--- src/rtl/pu_mult_stim_driver.sv ---
// -----------------------------------------------------------------------------
// pu_mult_stim_driver
//
// Scripted stimulus sequencer for the pu_mult processing unit in the board-level
// play harness. Each iteration n writes operand A = n+1 (flagged invalid on every
// 2^INV_PERIOD_LOG2-th iteration), then operand B = n+2. It then waits for the
// multiplier latency and pulses output enable. The returned result is captured
// and compared against a locally computed truncated product and the expected
// invalid flag. Any mismatch latches a sticky fail flag that drives the LEDs.
//
// Ports
//   clk, RST      clock and synchronous active-high reset
//   run           level: keep iterating (1) or stop after the current iteration (0)
//   fast          1 = one-cycle pause between iterations, sampled on entry to PAUSE
//   signal_wr     pu_mult write strobe
//   signal_sel    pu_mult operand select (0 = A, 1 = B)
//   data_in       pu_mult operand data
//   attr_in       pu_mult operand attribute
//   signal_oe     pu_mult output enable
//   data_out      pu_mult result data
//   attr_out      pu_mult result attribute
//   busy          high in any state other than IDLE
//   iter          completed-iteration count, wraps at 2^16
//   fail          sticky mismatch flag, cleared only by RST
//   led           {fail, busy, iter[5:0]}
// -----------------------------------------------------------------------------

// Protocol checker: bus-level invariants of the strobes this block emits.
module pu_mult_stim_driver_chk #(
    parameter int DATA_WIDTH = 32,
    parameter int ATTR_WIDTH = 4
) (
    input logic                  clk,
    input logic                  RST,
    input logic                  signal_wr,
    input logic                  signal_oe,
    input logic [DATA_WIDTH-1:0] data_in,
    input logic [ATTR_WIDTH-1:0] attr_in,
    input logic [DATA_WIDTH-1:0] data_out,
    input logic [ATTR_WIDTH-1:0] attr_out
);

    // Write and output enable must never overlap on the pu_mult bus.
    a_strobe_excl: assert property (@(posedge clk) disable iff (RST)
        !(signal_wr && signal_oe));

    // The operand bus is parked at zero whenever no write is in progress.
    a_quiet_bus: assert property (@(posedge clk) disable iff (RST)
        !signal_wr |-> ((data_in == '0) && (attr_in == '0)));

    // The result being captured must be fully driven.
    a_result_known: assert property (@(posedge clk) disable iff (RST)
        signal_oe |-> !$isunknown({data_out, attr_out}));

endmodule

module pu_mult_stim_driver #(
    parameter int DATA_WIDTH      = 32,
    parameter int ATTR_WIDTH      = 4,
    parameter int INVALID         = 1,
    parameter int MULT_LATENCY    = 2,
    parameter int PAUSE_WIDTH     = 24,
    parameter int INV_PERIOD_LOG2 = 4
) (
    input  logic                  clk,
    input  logic                  RST,
    input  logic                  run,
    input  logic                  fast,
    output logic                  signal_wr,
    output logic                  signal_sel,
    output logic [DATA_WIDTH-1:0] data_in,
    output logic [ATTR_WIDTH-1:0] attr_in,
    output logic                  signal_oe,
    input  logic [DATA_WIDTH-1:0] data_out,
    input  logic [ATTR_WIDTH-1:0] attr_out,
    output logic                  busy,
    output logic [15:0]           iter,
    output logic                  fail,
    output logic [7:0]            led
);

    // WAIT holds MULT_LATENCY-1 cycles; the counter is loaded with the number
    // of cycles remaining after the first WAIT cycle.
    localparam int LAT_W = (MULT_LATENCY > 2) ? $clog2(MULT_LATENCY) : 1;
    localparam logic [LAT_W-1:0] LAT_INIT =
        LAT_W'((MULT_LATENCY > 1) ? (MULT_LATENCY - 2) : 0);

    // Slow pause is 2^PAUSE_WIDTH-1 cycles: load all-ones minus one, since
    // the first PAUSE cycle is spent before the counter is examined.
    localparam logic [PAUSE_WIDTH-1:0] PAUSE_INIT = {{(PAUSE_WIDTH-1){1'b1}}, 1'b0};

    typedef enum logic [2:0] {
        ST_IDLE  = 3'd0,
        ST_WR_A  = 3'd1,
        ST_WR_B  = 3'd2,
        ST_WAIT  = 3'd3,
        ST_READ  = 3'd4,
        ST_CHECK = 3'd5,
        ST_PAUSE = 3'd6
    } state_t;

    state_t                  state_r;
    logic                    wr_r;
    logic                    sel_r;
    logic                    oe_r;
    logic [DATA_WIDTH-1:0]   data_in_r;
    logic [ATTR_WIDTH-1:0]   attr_in_r;
    logic                    busy_r;
    logic [15:0]             iter_r;
    logic                    fail_r;
    logic [LAT_W-1:0]        lat_cnt_r;
    logic [PAUSE_WIDTH-1:0]  pause_cnt_r;
    logic [DATA_WIDTH-1:0]   cap_data_r;
    logic                    cap_inv_r;

    logic [DATA_WIDTH-1:0]   op_a_s;
    logic [DATA_WIDTH-1:0]   op_b_s;
    logic                    inv_a_s;
    logic [ATTR_WIDTH-1:0]   attr_a_s;
    logic [DATA_WIDTH-1:0]   exp_data_s;
    logic                    exp_inv_s;
    logic                    mismatch_s;

    // Attribute word carrying only the invalid flag.
    function automatic logic [ATTR_WIDTH-1:0] make_attr(input logic inv_flag);
        logic [ATTR_WIDTH-1:0] a;
        a          = '0;
        a[INVALID] = inv_flag;
        return a;
    endfunction

    // Truncated product of two operands, formed at double width first.
    function automatic logic [DATA_WIDTH-1:0] trunc_mul(
        input logic [DATA_WIDTH-1:0] a,
        input logic [DATA_WIDTH-1:0] b
    );
        return DATA_WIDTH'({{DATA_WIDTH{1'b0}}, a} * {{DATA_WIDTH{1'b0}}, b});
    endfunction

    // Operands and expectations for the iteration in flight. iter_r still
    // holds n until CHECK increments it, so everything derives from iter_r.
    always_comb begin
        op_a_s     = DATA_WIDTH'(iter_r) + DATA_WIDTH'(1);
        op_b_s     = DATA_WIDTH'(iter_r) + DATA_WIDTH'(2);
        inv_a_s    = (iter_r[INV_PERIOD_LOG2-1:0] == {INV_PERIOD_LOG2{1'b1}});
        attr_a_s   = make_attr(inv_a_s);
        exp_data_s = trunc_mul(op_a_s, op_b_s);
        // B is never flagged invalid, so the result flag follows A alone.
        exp_inv_s  = inv_a_s | 1'b0;
        if ((cap_data_r != exp_data_s) || (cap_inv_r != exp_inv_s)) begin
            mismatch_s = 1'b1;
        end else begin
            mismatch_s = 1'b0;
        end
    end

    // Sequencer FSM; every output is registered and set on the transition
    // into the state that owns it, so strobes line up with their state.
    always_ff @(posedge clk) begin
        if (RST) begin
            state_r     <= ST_IDLE;
            wr_r        <= 1'b0;
            sel_r       <= 1'b0;
            oe_r        <= 1'b0;
            data_in_r   <= '0;
            attr_in_r   <= '0;
            busy_r      <= 1'b0;
            iter_r      <= 16'd0;
            fail_r      <= 1'b0;
            lat_cnt_r   <= '0;
            pause_cnt_r <= '0;
            cap_data_r  <= '0;
            cap_inv_r   <= 1'b0;
        end else begin
            // Bus parked unless a transition below drives it.
            wr_r      <= 1'b0;
            sel_r     <= 1'b0;
            oe_r      <= 1'b0;
            data_in_r <= '0;
            attr_in_r <= '0;
            busy_r    <= 1'b1;
            case (state_r)
                ST_IDLE: begin
                    if (run) begin
                        state_r   <= ST_WR_A;
                        wr_r      <= 1'b1;
                        data_in_r <= op_a_s;
                        attr_in_r <= attr_a_s;
                    end else begin
                        state_r <= ST_IDLE;
                        busy_r  <= 1'b0;
                    end
                end
                ST_WR_A: begin
                    state_r   <= ST_WR_B;
                    wr_r      <= 1'b1;
                    sel_r     <= 1'b1;
                    data_in_r <= op_b_s;
                end
                ST_WR_B: begin
                    if (MULT_LATENCY > 1) begin
                        state_r   <= ST_WAIT;
                        lat_cnt_r <= LAT_INIT;
                    end else begin
                        state_r <= ST_READ;
                        oe_r    <= 1'b1;
                    end
                end
                ST_WAIT: begin
                    if (lat_cnt_r == '0) begin
                        state_r <= ST_READ;
                        oe_r    <= 1'b1;
                    end else begin
                        lat_cnt_r <= lat_cnt_r - LAT_W'(1);
                    end
                end
                ST_READ: begin
                    // Result is valid while oe is high; capture it now.
                    cap_data_r <= data_out;
                    cap_inv_r  <= attr_out[INVALID];
                    state_r    <= ST_CHECK;
                end
                ST_CHECK: begin
                    if (mismatch_s) begin
                        fail_r <= 1'b1;
                    end else begin
                        fail_r <= fail_r;
                    end
                    iter_r  <= iter_r + 16'd1;
                    state_r <= ST_PAUSE;
                    if (fast) begin
                        pause_cnt_r <= '0;
                    end else begin
                        pause_cnt_r <= PAUSE_INIT;
                    end
                end
                ST_PAUSE: begin
                    if (pause_cnt_r == '0) begin
                        if (run) begin
                            state_r   <= ST_WR_A;
                            wr_r      <= 1'b1;
                            data_in_r <= op_a_s;
                            attr_in_r <= attr_a_s;
                        end else begin
                            state_r <= ST_IDLE;
                            busy_r  <= 1'b0;
                        end
                    end else begin
                        pause_cnt_r <= pause_cnt_r - PAUSE_WIDTH'(1);
                    end
                end
                default: begin
                    state_r <= ST_IDLE;
                    busy_r  <= 1'b0;
                end
            endcase
        end
    end

    assign signal_wr  = wr_r;
    assign signal_sel = sel_r;
    assign signal_oe  = oe_r;
    assign data_in    = data_in_r;
    assign attr_in    = attr_in_r;
    assign busy       = busy_r;
    assign iter       = iter_r;
    assign fail       = fail_r;
    assign led        = {fail_r, busy_r, iter_r[5:0]};

    pu_mult_stim_driver_chk #(
        .DATA_WIDTH (DATA_WIDTH),
        .ATTR_WIDTH (ATTR_WIDTH)
    ) u_chk (
        .clk       (clk),
        .RST       (RST),
        .signal_wr (wr_r),
        .signal_oe (oe_r),
        .data_in   (data_in_r),
        .attr_in   (attr_in_r),
        .data_out  (data_out),
        .attr_out  (attr_out)
    );

endmodule

--- config.mk ---
export PLATFORM = asap7
export DESIGN_NAME = pu_mult_stim_driver
export DESIGN_NICKNAME = d
export VERILOG_FILES = /design/src/rtl/pu_mult_stim_driver.sv
export SDC_FILE = /design/constraint.sdc
export NUM_CORES = 1
export LEC_CHECK = 0
export BUFFER_PORTS_ARGS = -buffer_cell BUFx2_ASAP7_75t_R
export CAP_MARGIN = 10
export CELL_PAD_IN_SITES_DETAIL_PLACEMENT = 0
export CELL_PAD_IN_SITES_GLOBAL_PLACEMENT = 1
export CORE_AREA = 1 1 22 22.2
export CORNER = TC
export CTS_BUF_LIST = BUFx8_ASAP7_75t_R
export DETAILED_ROUTE_END_ITERATION = 12
export DIE_AREA = 0 0 23 23.2
export PLACE_DENSITY = 0.95
export RECOVER_POWER = 100
export SYNTH_ARGS = -nofsm -noshare
export SYNTH_HDL_FRONTEND = slang
export SYNTH_HIERARCHICAL = 1
export SYNTH_MINIMUM_KEEP_SIZE = 0
export SYNTH_SLANG_ARGS = --single-unit
--- constraint.sdc ---
# times in ps, capacitances in fF
create_clock -name clk -period 1649 [get_ports clk]
set_input_delay 82.45 -clock clk [delete_from_list [all_inputs] [get_ports clk]]
set_output_delay 82.45 -clock clk [all_outputs]
set_load 1 [all_outputs]
==> out/qor.yml, run 1 <==
row_count: 78
drive_gt1_frac: 0.3301
power.leakage_nw: 235.1
vdd_drop_max_mv: 0.6821
cts_sinks: 99
tightest_slew_ps: 324.9
synth_commonest_cells: "INVx1, FAx1, NAND2x1, AND2x2, BUFx2"
max_freq_mhz: 661.3
overflow: 0
area_growth_pct: 1.857
drv_slew: 27
synth_top_area_frac: 0.1711
multi_input_area_sq_um: 159.1
synth_ff_type: "DFFHQNx1"
netlist_area_sq_um: 213.5
outcome: "complete, but fails checks"
setup_viol: 0
place_ws_ps: 157.7
routedWlPerCell_um: 2.299
cts_tree: "built"
start_util: 0.4839
yosysTopAreaCell: "FAx1"
numPortBuffers: 83
hold_viol: 0
synth_warnings: 32
die-area_sq_um: 533.6
utilization: 0.4929
register_area_sq_um: 28.87
clk-insertion-delay-late_ps: 62
routed_wl_um: 4683
drc: 0
hp-class: "input pin to flip-flop"
final_area_sq_um: 217.5
htreeDepth: 3
fin_crit_sh: 0.9171
core_sq_um: 441.2
yosysSeqAreaShare: 0.1352
dp_hpwl_um: 3596
start_kind: "flip-flop"
fin_ws_ps: 136.7
violations: "slew limit"
crit_type: "flip-flop to flip-flop"
dr_total_vias: 15760
syn_avg_cell_area_sq_um: 0.1124
nets: 2095
rsz0062_at_grt: "no"
gp_congestion: 0.6023
maxCapViolations: 0
drt_iter0_markers: 465
grt_pass1_vias: 14330
grt_use_total: 0.1073
io-pin-count: 105
die_w_um: 23
fill_cells: 2267
synth_area_leaders: "FAx1, DFFHQNx1, XNOR2x2, INVx1, NAND2x1"
clk_pin_slew_ps: 22
synth_most_common_cell: "INVx1"
die_h_um: 23.20
ctsResizeCount: 0
worstPathArrival_ps: 1562
fin_setup_tns_ps: 0
cp_common_cell: "AND5x1"
worst_path_max_delay_cell: "FAx1"
antenna_cells: 0
ys_seq_elements: 99
critPathCaptureType: "flip-flop"
grt_pass1_wl_um: 7421
dpl-instance-area_sq_um: 215.1
grt_max_degree: 67
firstDrtPassIters: 6
yosysUniqueCellTypes: 46
cp_max_fo: 18
ctsHoldBuffers: 0
fin_crit_ps: 1512
cts_inserted_buffers: 9
cts_root_buffer: "BUFx8"
synthArstFlopShare: 0
avgViaCountPerCell: 7.738
relSlewSlack: -0.01538
critPathMaxStageDelay_ps: 165
total_power_mw: 0.1549
synthCells: 1899
p_per_area_mw_per_mm2: 712.2
cts_buffer_depth: 2
cts_setup_buffers: 0
crit_required_ps: 1699
ant_nets: 0
fin_skew_ps: 4.910
## through the flow
step           instances  hold WS (ps)
2_1_floorplan       1916         61.96
3_3_place_gp        2021         64.92
3_5_place_dp        2021         67.93
4_1_cts             2037         47.01
5_1_grt             2037         46.48
6_report            2037         51.06
## layout make-up
class	instances	share of cell area
sequential	99	0.1327
timing repair buffer	93	0.03130
clock inverter	6	0.003620
inverter	337	0.06817
multi-input combinational	1318	0.7316
tap	156	0.02091
tie	18	0.003620
clock buffer	10	0.008044
## report_power, final
part,internal (mW),leakage (nW),total [mW],switching [mW]
logic,0.0127,210,0.0277,0.0148
clock network,0.0228,3.09,0.0516,0.0289
registers,0.0736,21.7,0.0756,0.00196
## cells in the final DEF, fill, tap and decap left out, drive strengths merged, types with 53 or more instances in the layout
cell type	synthesis	layout
FA	179	179
BUF	144	103
AND2	158	158
OR3	53	53
NAND2	161	161
NOR2	63	63
OA211	74	74
DFFHQN	99	99
XOR2	57	57
XNOR2	96	96
AND3	82	82
AO21	95	95
INV	337	342
## cells by family (layout without fill, tap and decap cells)
family / after synthesis / in the layout / synth area share
and+or+nand+nor: 617 / 617 / 0.2610
buffers and inverters: 481 / 446 / 0.1194
AOI/OAI and AO/OA: 342 / 342 / 0.1813
adders and majority gates: 206 / 206 / 0.1877
xor gates and xnor gates: 153 / 153 / 0.1152
DFF: 99 / 99 / 0.1352
other: 1 / 18 / 0.0002048
## path summary, 6_finish.rpt
path	start	end	slack (ps)	cells past startpoint
worst min register to register	pause_cnt_r[2]	pause_cnt_r[2]	68	2
worst min-delay path	data_out[28]	cap_data_r[28]	51	2
worst max register to register	iter[4]	fail	137	32
worst max-delay path	iter[4]	fail	137	32
## flip-flops by register name, summed over array words and instances (netlist names)
name,flops
busy,1
state_r,3
fail,1
pause_cnt_r,24
signal_oe,1
signal_sel,1
cap_data_r,32
attr_in,1
signal_wr,1
data_in,17
iter,16
cap_inv_r,1
## worst max-delay path: cells and delay by family (launching register included)
family,cells,cell delay (ps)
AO/OA/AOI/OAI,3,110
XOR/XNOR,1,59
adder cells (fa/ha/maj),6,384
buffers and inverters,5,97
flip-flops,1,93
AND/OR/NAND/NOR,17,748
## metal layers
metal	track usage	wire length, um	vias up
M6	0	0	2
M2	0.2507	1607	8776
M3	0.2155	2310	1234
M7	0	0	-
M4	0.04122	683	110
M1	-	-	5636
M5	0.01574	79	4
Note: power is estimated with default switching activity, not from simulation.
==> run 2: changes to the inputs <==
CORE_AREA = 1 1 22.1 22.3   (was 1 1 22 22.2)
DIE_AREA = 0 0 23.1 23.3   (was 0 0 23 23.2)
SYNTH_HIERARCHICAL = unset   (was 1)
SYNTH_MINIMUM_KEEP_SIZE = unset   (was 0)
==> run 2 against run 1 <==
The run still ends with slew limit unresolved. Total power decreased by 4.5%. Clock skew increased by 0.70 ps. Count of clock-buffer cells in the layout decreased by 1. Critical path type unchanged. Largest cell class unchanged. Largest power group unchanged.
==> out/qor.yml, run 2 <==
outcome: "complete, but fails checks"
violations: "slew limit"
drc: 0  # unchanged
synth_ff_type: "DFFHQNx1"
netlist_area_sq_um: 216.0  # +1.2%
core_sq_um: 443.5  # +0.52%
final_cell_mix: "INVx1, AND2x2, FAx1"
synth_commonest_cells: "INVx1, AND2x2, FAx1, NAND2x1, BUFx2"
routedWlPerCell_um: 2.272  # -1.2%
cts_root_buffer: "BUFx8"
dp_hpwl_um: 3634  # +1.1%
fin_setup_tns_ps: 0  # unchanged
cp_max_fo: 37  # +19
overflow: 0  # unchanged
avgViaCountPerCell: 7.592  # -1.9%
place_ws_ps: 202.1  # +44.39 ps
start_util: 0.4871  # +0.003139
start_kind: "flip-flop"
cts_sinks: 99  # unchanged
clk-insertion-delay-late_ps: 61  # about the same
ctsHoldBuffers: 0  # unchanged
htreeDepth: 3  # unchanged
fin_ws_ps: 182.1  # +45.42 ps
area_growth_pct: 1.937  # about the same
crit_type: "flip-flop to flip-flop"
crit_required_ps: 1705  # +6 ps
cts_setup_buffers: 0  # unchanged
die-area_sq_um: 538.2  # +0.87%
io-pin-count: 105  # unchanged
synthAdderAreaFrac: 0.1842  # -0.003448
synth_area_leaders: "FAx1, DFFHQNx1, AND2x2, XNOR2x2, INVx1"
hold_viol: 0  # unchanged
grt_max_degree: 73  # +9.0%
synth_warnings: 1  # -97%
synth_top_area_frac: 0.1672  # -0.003864
fin_skew_ps: 5.605  # +0.6958 ps
ant_nets: 0  # unchanged
synthArstFlopShare: 0  # unchanged
largest_reg_flops: 32  # unchanged
wl_m4_um: 604  # -12%
synth_xor_area_frac: 0.1145  # -0.0006544
gp_congestion: 0.5795  # -3.8%
cp_common_cell: "FAx1"
antenna_cells: 0  # unchanged
register_area_sq_um: 28.87  # unchanged
multi_input_area_sq_um: 161.9  # +1.8%
regMostFlops: "cap_data_r"
dr_total_vias: 15690  # -0.49%
rsz0062_at_grt: "no"
drv_slew: 73  # +170%
worstPathArrival_ps: 1523  # -39 ps
cts_tree: "built"
drive_gt1_frac: 0.3377  # +0.007553
setup_viol: 0  # unchanged
synth_most_common_cell: "INVx1"
max_freq_mhz: 681.7  # +3.1%
routed_wl_um: 4693  # +0.21%
ys_seq_elements: 99  # unchanged
fin_crit_sh: 0.8895  # -0.02755
numPortBuffers: 83  # unchanged
synthCells: 1930  # +1.6%
clk_pin_slew_ps: 21  # about the same
fin_crit_ps: 1467  # -45.42 ps
yosys.area_share.simple: 0.2735  # +0.01258
die_w_um: 23.10  # +0.43%
synth_compound_area_frac: 0.1772  # -0.004118
m2Wirelength_um: 1664  # +3.5%
hp-class: "input pin to flip-flop"
yosysUniqueCellTypes: 47  # +2.2%
grt_pass1_vias: 14640  # +2.2%
ctsResizeCount: 0  # unchanged
nets: 2123  # +1.3%
tightest_slew_ps: 453.0  # +128.1 ps
fin_cells: 2066  # +1.4%
fill_cells: 2239  # -1.2%
yosysSeqAreaShare: 0.1336  # -0.001560
drt_iter0_markers: 501  # +7.7%
p_per_area_mw_per_mm2: 671.5  # -5.7%
die_h_um: 23.30  # +0.43%
yosysTopAreaCell: "FAx1"
relSlewSlack: -0.4157  # -0.4003
syn_avg_cell_area_sq_um: 0.1119  # -0.46%
cts_inserted_buffers: 9  # unchanged
critPathCaptureType: "flip-flop"
placed_cells_incl_taps: 2051  # +1.5%
vdd_drop_max_mv: 0.4697  # -31%
grt_pass1_wl_um: 7476  # +0.74%
m3_length_um: 2299  # -0.48%
grt_use_total: 0.1072  # -0.0001501
cts_buffer_depth: 2  # unchanged
firstDrtPassIters: 4  # -2
critPathMaxStageDelay_ps: 108  # -57 ps
power.leakage_nw: 239.7  # +2.0%
worst_path_max_delay_cell: "FAx1"
final_common_cell: "INVx1"
maxCapViolations: 0  # unchanged
synth_comb_area_leader: "simple AND/OR/NAND/NOR gates"
row_count: 78  # unchanged
run 2: changes by cell type after synthesis, sizes merged, moves of 7 or more:
cell,delta
OR4,+7
AO21,+15
NAND2,-14
OR3,-9
AND2,+45
OR5,+8
AO32,-13
OA211,-20
AO22,+16
run 2: kinds of logic after synthesis:
| group | Yosys count |
|---|---|
| and+or+nand+nor | 652 |
| buffers and inverters | 478 |
| AOI/OAI and AO/OA | 341 |
| adders and majority gates | 205 |
| xor gates and xnor gates | 154 |
| DFF | 99 |
| other | 1 |
run 2: cell type report:
type | count | share of cell area
multi-input combinational | 1352 | 0.7353
sequential | 99 | 0.1311
inverter | 338 | 0.06720
timing repair buffer | 88 | 0.02920
tap | 156 | 0.02066
clock buffer | 9 | 0.007150
clock inverter | 6 | 0.005826
tie | 18 | 0.003575
run 2: metal layers:
metal / part of all wire / vias up / global-route usage
M7: 0 / - / 0
M6: 0 / 0 / 0
M5: 0.026 / 2 / 0.02475
M4: 0.13 / 115 / 0.03057
M3: 0.49 / 1161 / 0.2154
M2: 0.35 / 8705 / 0.2509
M1: - / 5702 / -
run 2: final timing paths:
path / start / endpoint / slack [ps] / depth (start not counted)
setup / recovery: iter[1] / fail / 182 / 32
hold / removal: RST / pause_cnt_r[18] / 51 / 2
setup reg to reg: iter[1] / fail / 182 / 32
hold reg to reg: pause_cnt_r[2] / pause_cnt_r[2] / 67 / 2
run 2: worst max-delay path: cells and delay by family (launching register included):
family	cells	cell delay, ps
xor gates and xnor gates	3	152
AOI/OAI and AO/OA	3	127
DFF	1	49
buffers and inverters	5	144
and+or+nand+nor	15	602
adders and majority gates	6	371
run 2: where the power goes:
part           internal [mW]  total (mW)  switching [mW]
Sequential            0.0731      0.0748         0.00171
Clock                 0.0213      0.0504          0.0290
Combinational         0.0105      0.0227          0.0120
run 2: per-stage QoR:
step | cell area [sq um] | utilization | hold slack, ps | power [mW]
global route | 220.2 | 0.4965 | 47.04 | 0.1520
detailed placement | 217.4 | 0.4902 | 66.70 | 0.1003
floorplan | 216.8 | - | 64.03 | 0.09735
global placement | 217.4 | 0.4902 | 65.24 | 0.1001
finish | 220.2 | 0.4965 | 51.44 | 0.1479
CTS | 220.3 | 0.4967 | 48.22 | 0.1487
==> run 3: changes to the inputs <==
CORE_AREA = 1 1 26.2 18.9   (was 1 1 22.1 22.3)
DIE_AREA = 0 0 27.2 19.9   (was 0 0 23.1 23.3)
==> run 3 against run 2 <==
The run now ends clean. Combinational power about the same. Clock power up 13%. Global-route usage increased by 0.51 points. Register-to-register slack better by 12 ps. Total power rose by 4.2%. Worst hold slack got worse by 3.0 ps. Non-clock buffer count up 2. Critical endpoint unchanged.
==> out/qor.yml, run 3 (same netlist as run 2, synthesis figures left out) <==
cts_inserted_buffers: 9  # unchanged
reg2reg_depth: 31  # -3.1%
fin_ws_ps: 194.5  # +12.34 ps
setup_viol: 0  # unchanged
ant_nets: 0  # unchanged
place_ws_ps: 208.0  # +5.955 ps
cts_buffer_depth: 2  # unchanged
crit_required_ps: 1706  # about the same
hold_viol: 0  # unchanged
fin_cells: 2079  # +0.63%
startpoint: "iter[2]"
nets: 2125  # +0.094%
r2r_start: "iter[2]"
fill_cells: 2233  # -0.27%
grt_pass1_wl_um: 7735  # +3.5%
cts_sinks: 99  # unchanged
cts_root_buffer: "BUFx8"
clk-insertion-delay-late_ps: 64  # +3 ps
power.leakage_nw: 240.4  # +0.29%
routedWlPerCell_um: 2.405  # +5.9%
grt_use_total: 0.1123  # +0.005119
cts_setup_buffers: 0  # unchanged
overflow: 0  # unchanged
max_freq_mhz: 687.5  # +0.85%
critPathCaptureType: "flip-flop"
min_from: "RST"
p_per_area_mw_per_mm2: 697.3  # +3.8%
cp_common_cell: "FAx1"
die-area_sq_um: 541.3  # +0.57%
core_sq_um: 448.4  # +1.1%
dr_total_vias: 16240  # +3.5%
largest_reg_flops: 32  # unchanged
tightest_slew_ps: 274.2  # -178.8 ps
drt_iter0_markers: 446  # -11%
rr_endpoint: "fail"
relSlewSlack: 0.1431  # +0.5588
whs_path_depth: 2  # unchanged
start_util: 0.4818  # -0.005320
placed_cells_incl_taps: 2062  # +0.54%
start_kind: "flip-flop"
ctsResizeCount: 0  # unchanged
drive_gt1_frac: 0.3393  # +0.001561
cts_tree: "built"
maxCapViolations: 0  # unchanged
worstPathArrival_ps: 1511  # -12 ps
fin_crit_sh: 0.8821  # -0.007483
dp_hpwl_um: 3786  # +4.2%
utilization: 0.4930  # -0.003506
antenna_cells: 0  # unchanged
row_count: 66  # -15%
die_w_um: 27.20  # +18%
rsz0062_at_grt: "no"
final_cell_mix: "INVx1, AND2x2, FAx1"
clk_pin_slew_ps: 25  # +4 ps
worst_path_max_delay_cell: "DFFHQNx1"
vdd_drop_max_mv: 0.5076  # +8.1%
hp-class: "input pin to flip-flop"
gp_congestion: 0.6185  # +6.7%
total_power_mw: 0.1542  # +4.2%
grt_max_degree: 72  # -1.4%
fin_setup_tns_ps: 0  # unchanged
critPathMaxStageDelay_ps: 112  # +4 ps
drc: 0  # unchanged
fin_crit_ps: 1455  # -12.34 ps
avgViaCountPerCell: 7.809  # +2.9%
cp_max_fo: 21  # -43%
ctsHoldBuffers: 0  # unchanged
numPortBuffers: 83  # unchanged
whs_endpoint: "pause_cnt_r[11]"
crit_type: "flip-flop to flip-flop"
area_growth_pct: 2.335
grt_pass1_vias: 14470  # -1.2%
drv_slew: 0  # -100%
firstDrtPassIters: 4  # unchanged
reg2reg_slack_ps: 194  # +12 ps
fin_skew_ps: 6.367  # +0.7617 ps
outcome: "finished clean"
routed_wl_um: 5000  # +6.5%
htreeDepth: 3  # unchanged
regMostFlops: "cap_data_r"
io-pin-count: 105  # unchanged
register_area_sq_um: 28.87  # unchanged
multi_input_area_sq_um: 161.9  # unchanged
die_h_um: 19.90  # -15%
final_common_cell: "INVx1"
run 3: cell count changes in the layout (fill, tap and decap cells not counted), sizes merged:
cell	previous run	this run
BUF	97	99
CKINVDC	3	4
run 3: area by class of cell:
cell class | instances | share of cell area
tap | 166 | 0.02190
clock buffer | 9 | 0.007123
inverter | 338 | 0.06701
tie | 18 | 0.003561
multi-input combinational | 1352 | 0.7324
timing repair buffer | 90 | 0.02968
clock inverter | 7 | 0.007716
sequential | 99 | 0.1306
run 3: layer usage:
metal  global-route usage  up-vias  wire length, um
M7                      0        -                0
M6                      0        2                3
M5                0.01667        8              113
M4                0.04768      148              880
M3                 0.1975     1559             2157
M2                 0.2892     8809             1844
M1                      -     5709                -
run 3: where the power goes:
group	internal, mW	leakage, nW	switching (mW)
registers	0.0730	21.7	0.00165
logic	0.0105	215	0.0120
clock network	0.0229	3.58	0.0338
run 3: worst max-delay path by stage:
stage          endpoint  cells after the start
4_1_cts            fail                     31
6_report           fail                     31
3_5_place_dp       fail                     31
2_1_floorplan      fail                     36
3_3_place_gp       fail                     31
5_1_grt            fail                     31
run 3: worst max-delay path, delay by kind of cell, from the launching register on:
family | cells | cell delay, ps
and+or+nand+nor | 15 | 603
xor gates and xnor gates | 3 | 153
buffers and inverters | 4 | 76
AOI/OAI and AO/OA | 3 | 121
DFF | 1 | 112
adders and majority gates | 6 | 370
run 3: per-stage QoR:
stage	area, sq um	hold slack, ps
final	221.1	48.48
after global routing	221.1	45.41
after CTS	221.1	46.45
after detailed placement	217.8	66.39
after global placement	217.8	65.33
after floorplan	216.8	64.03
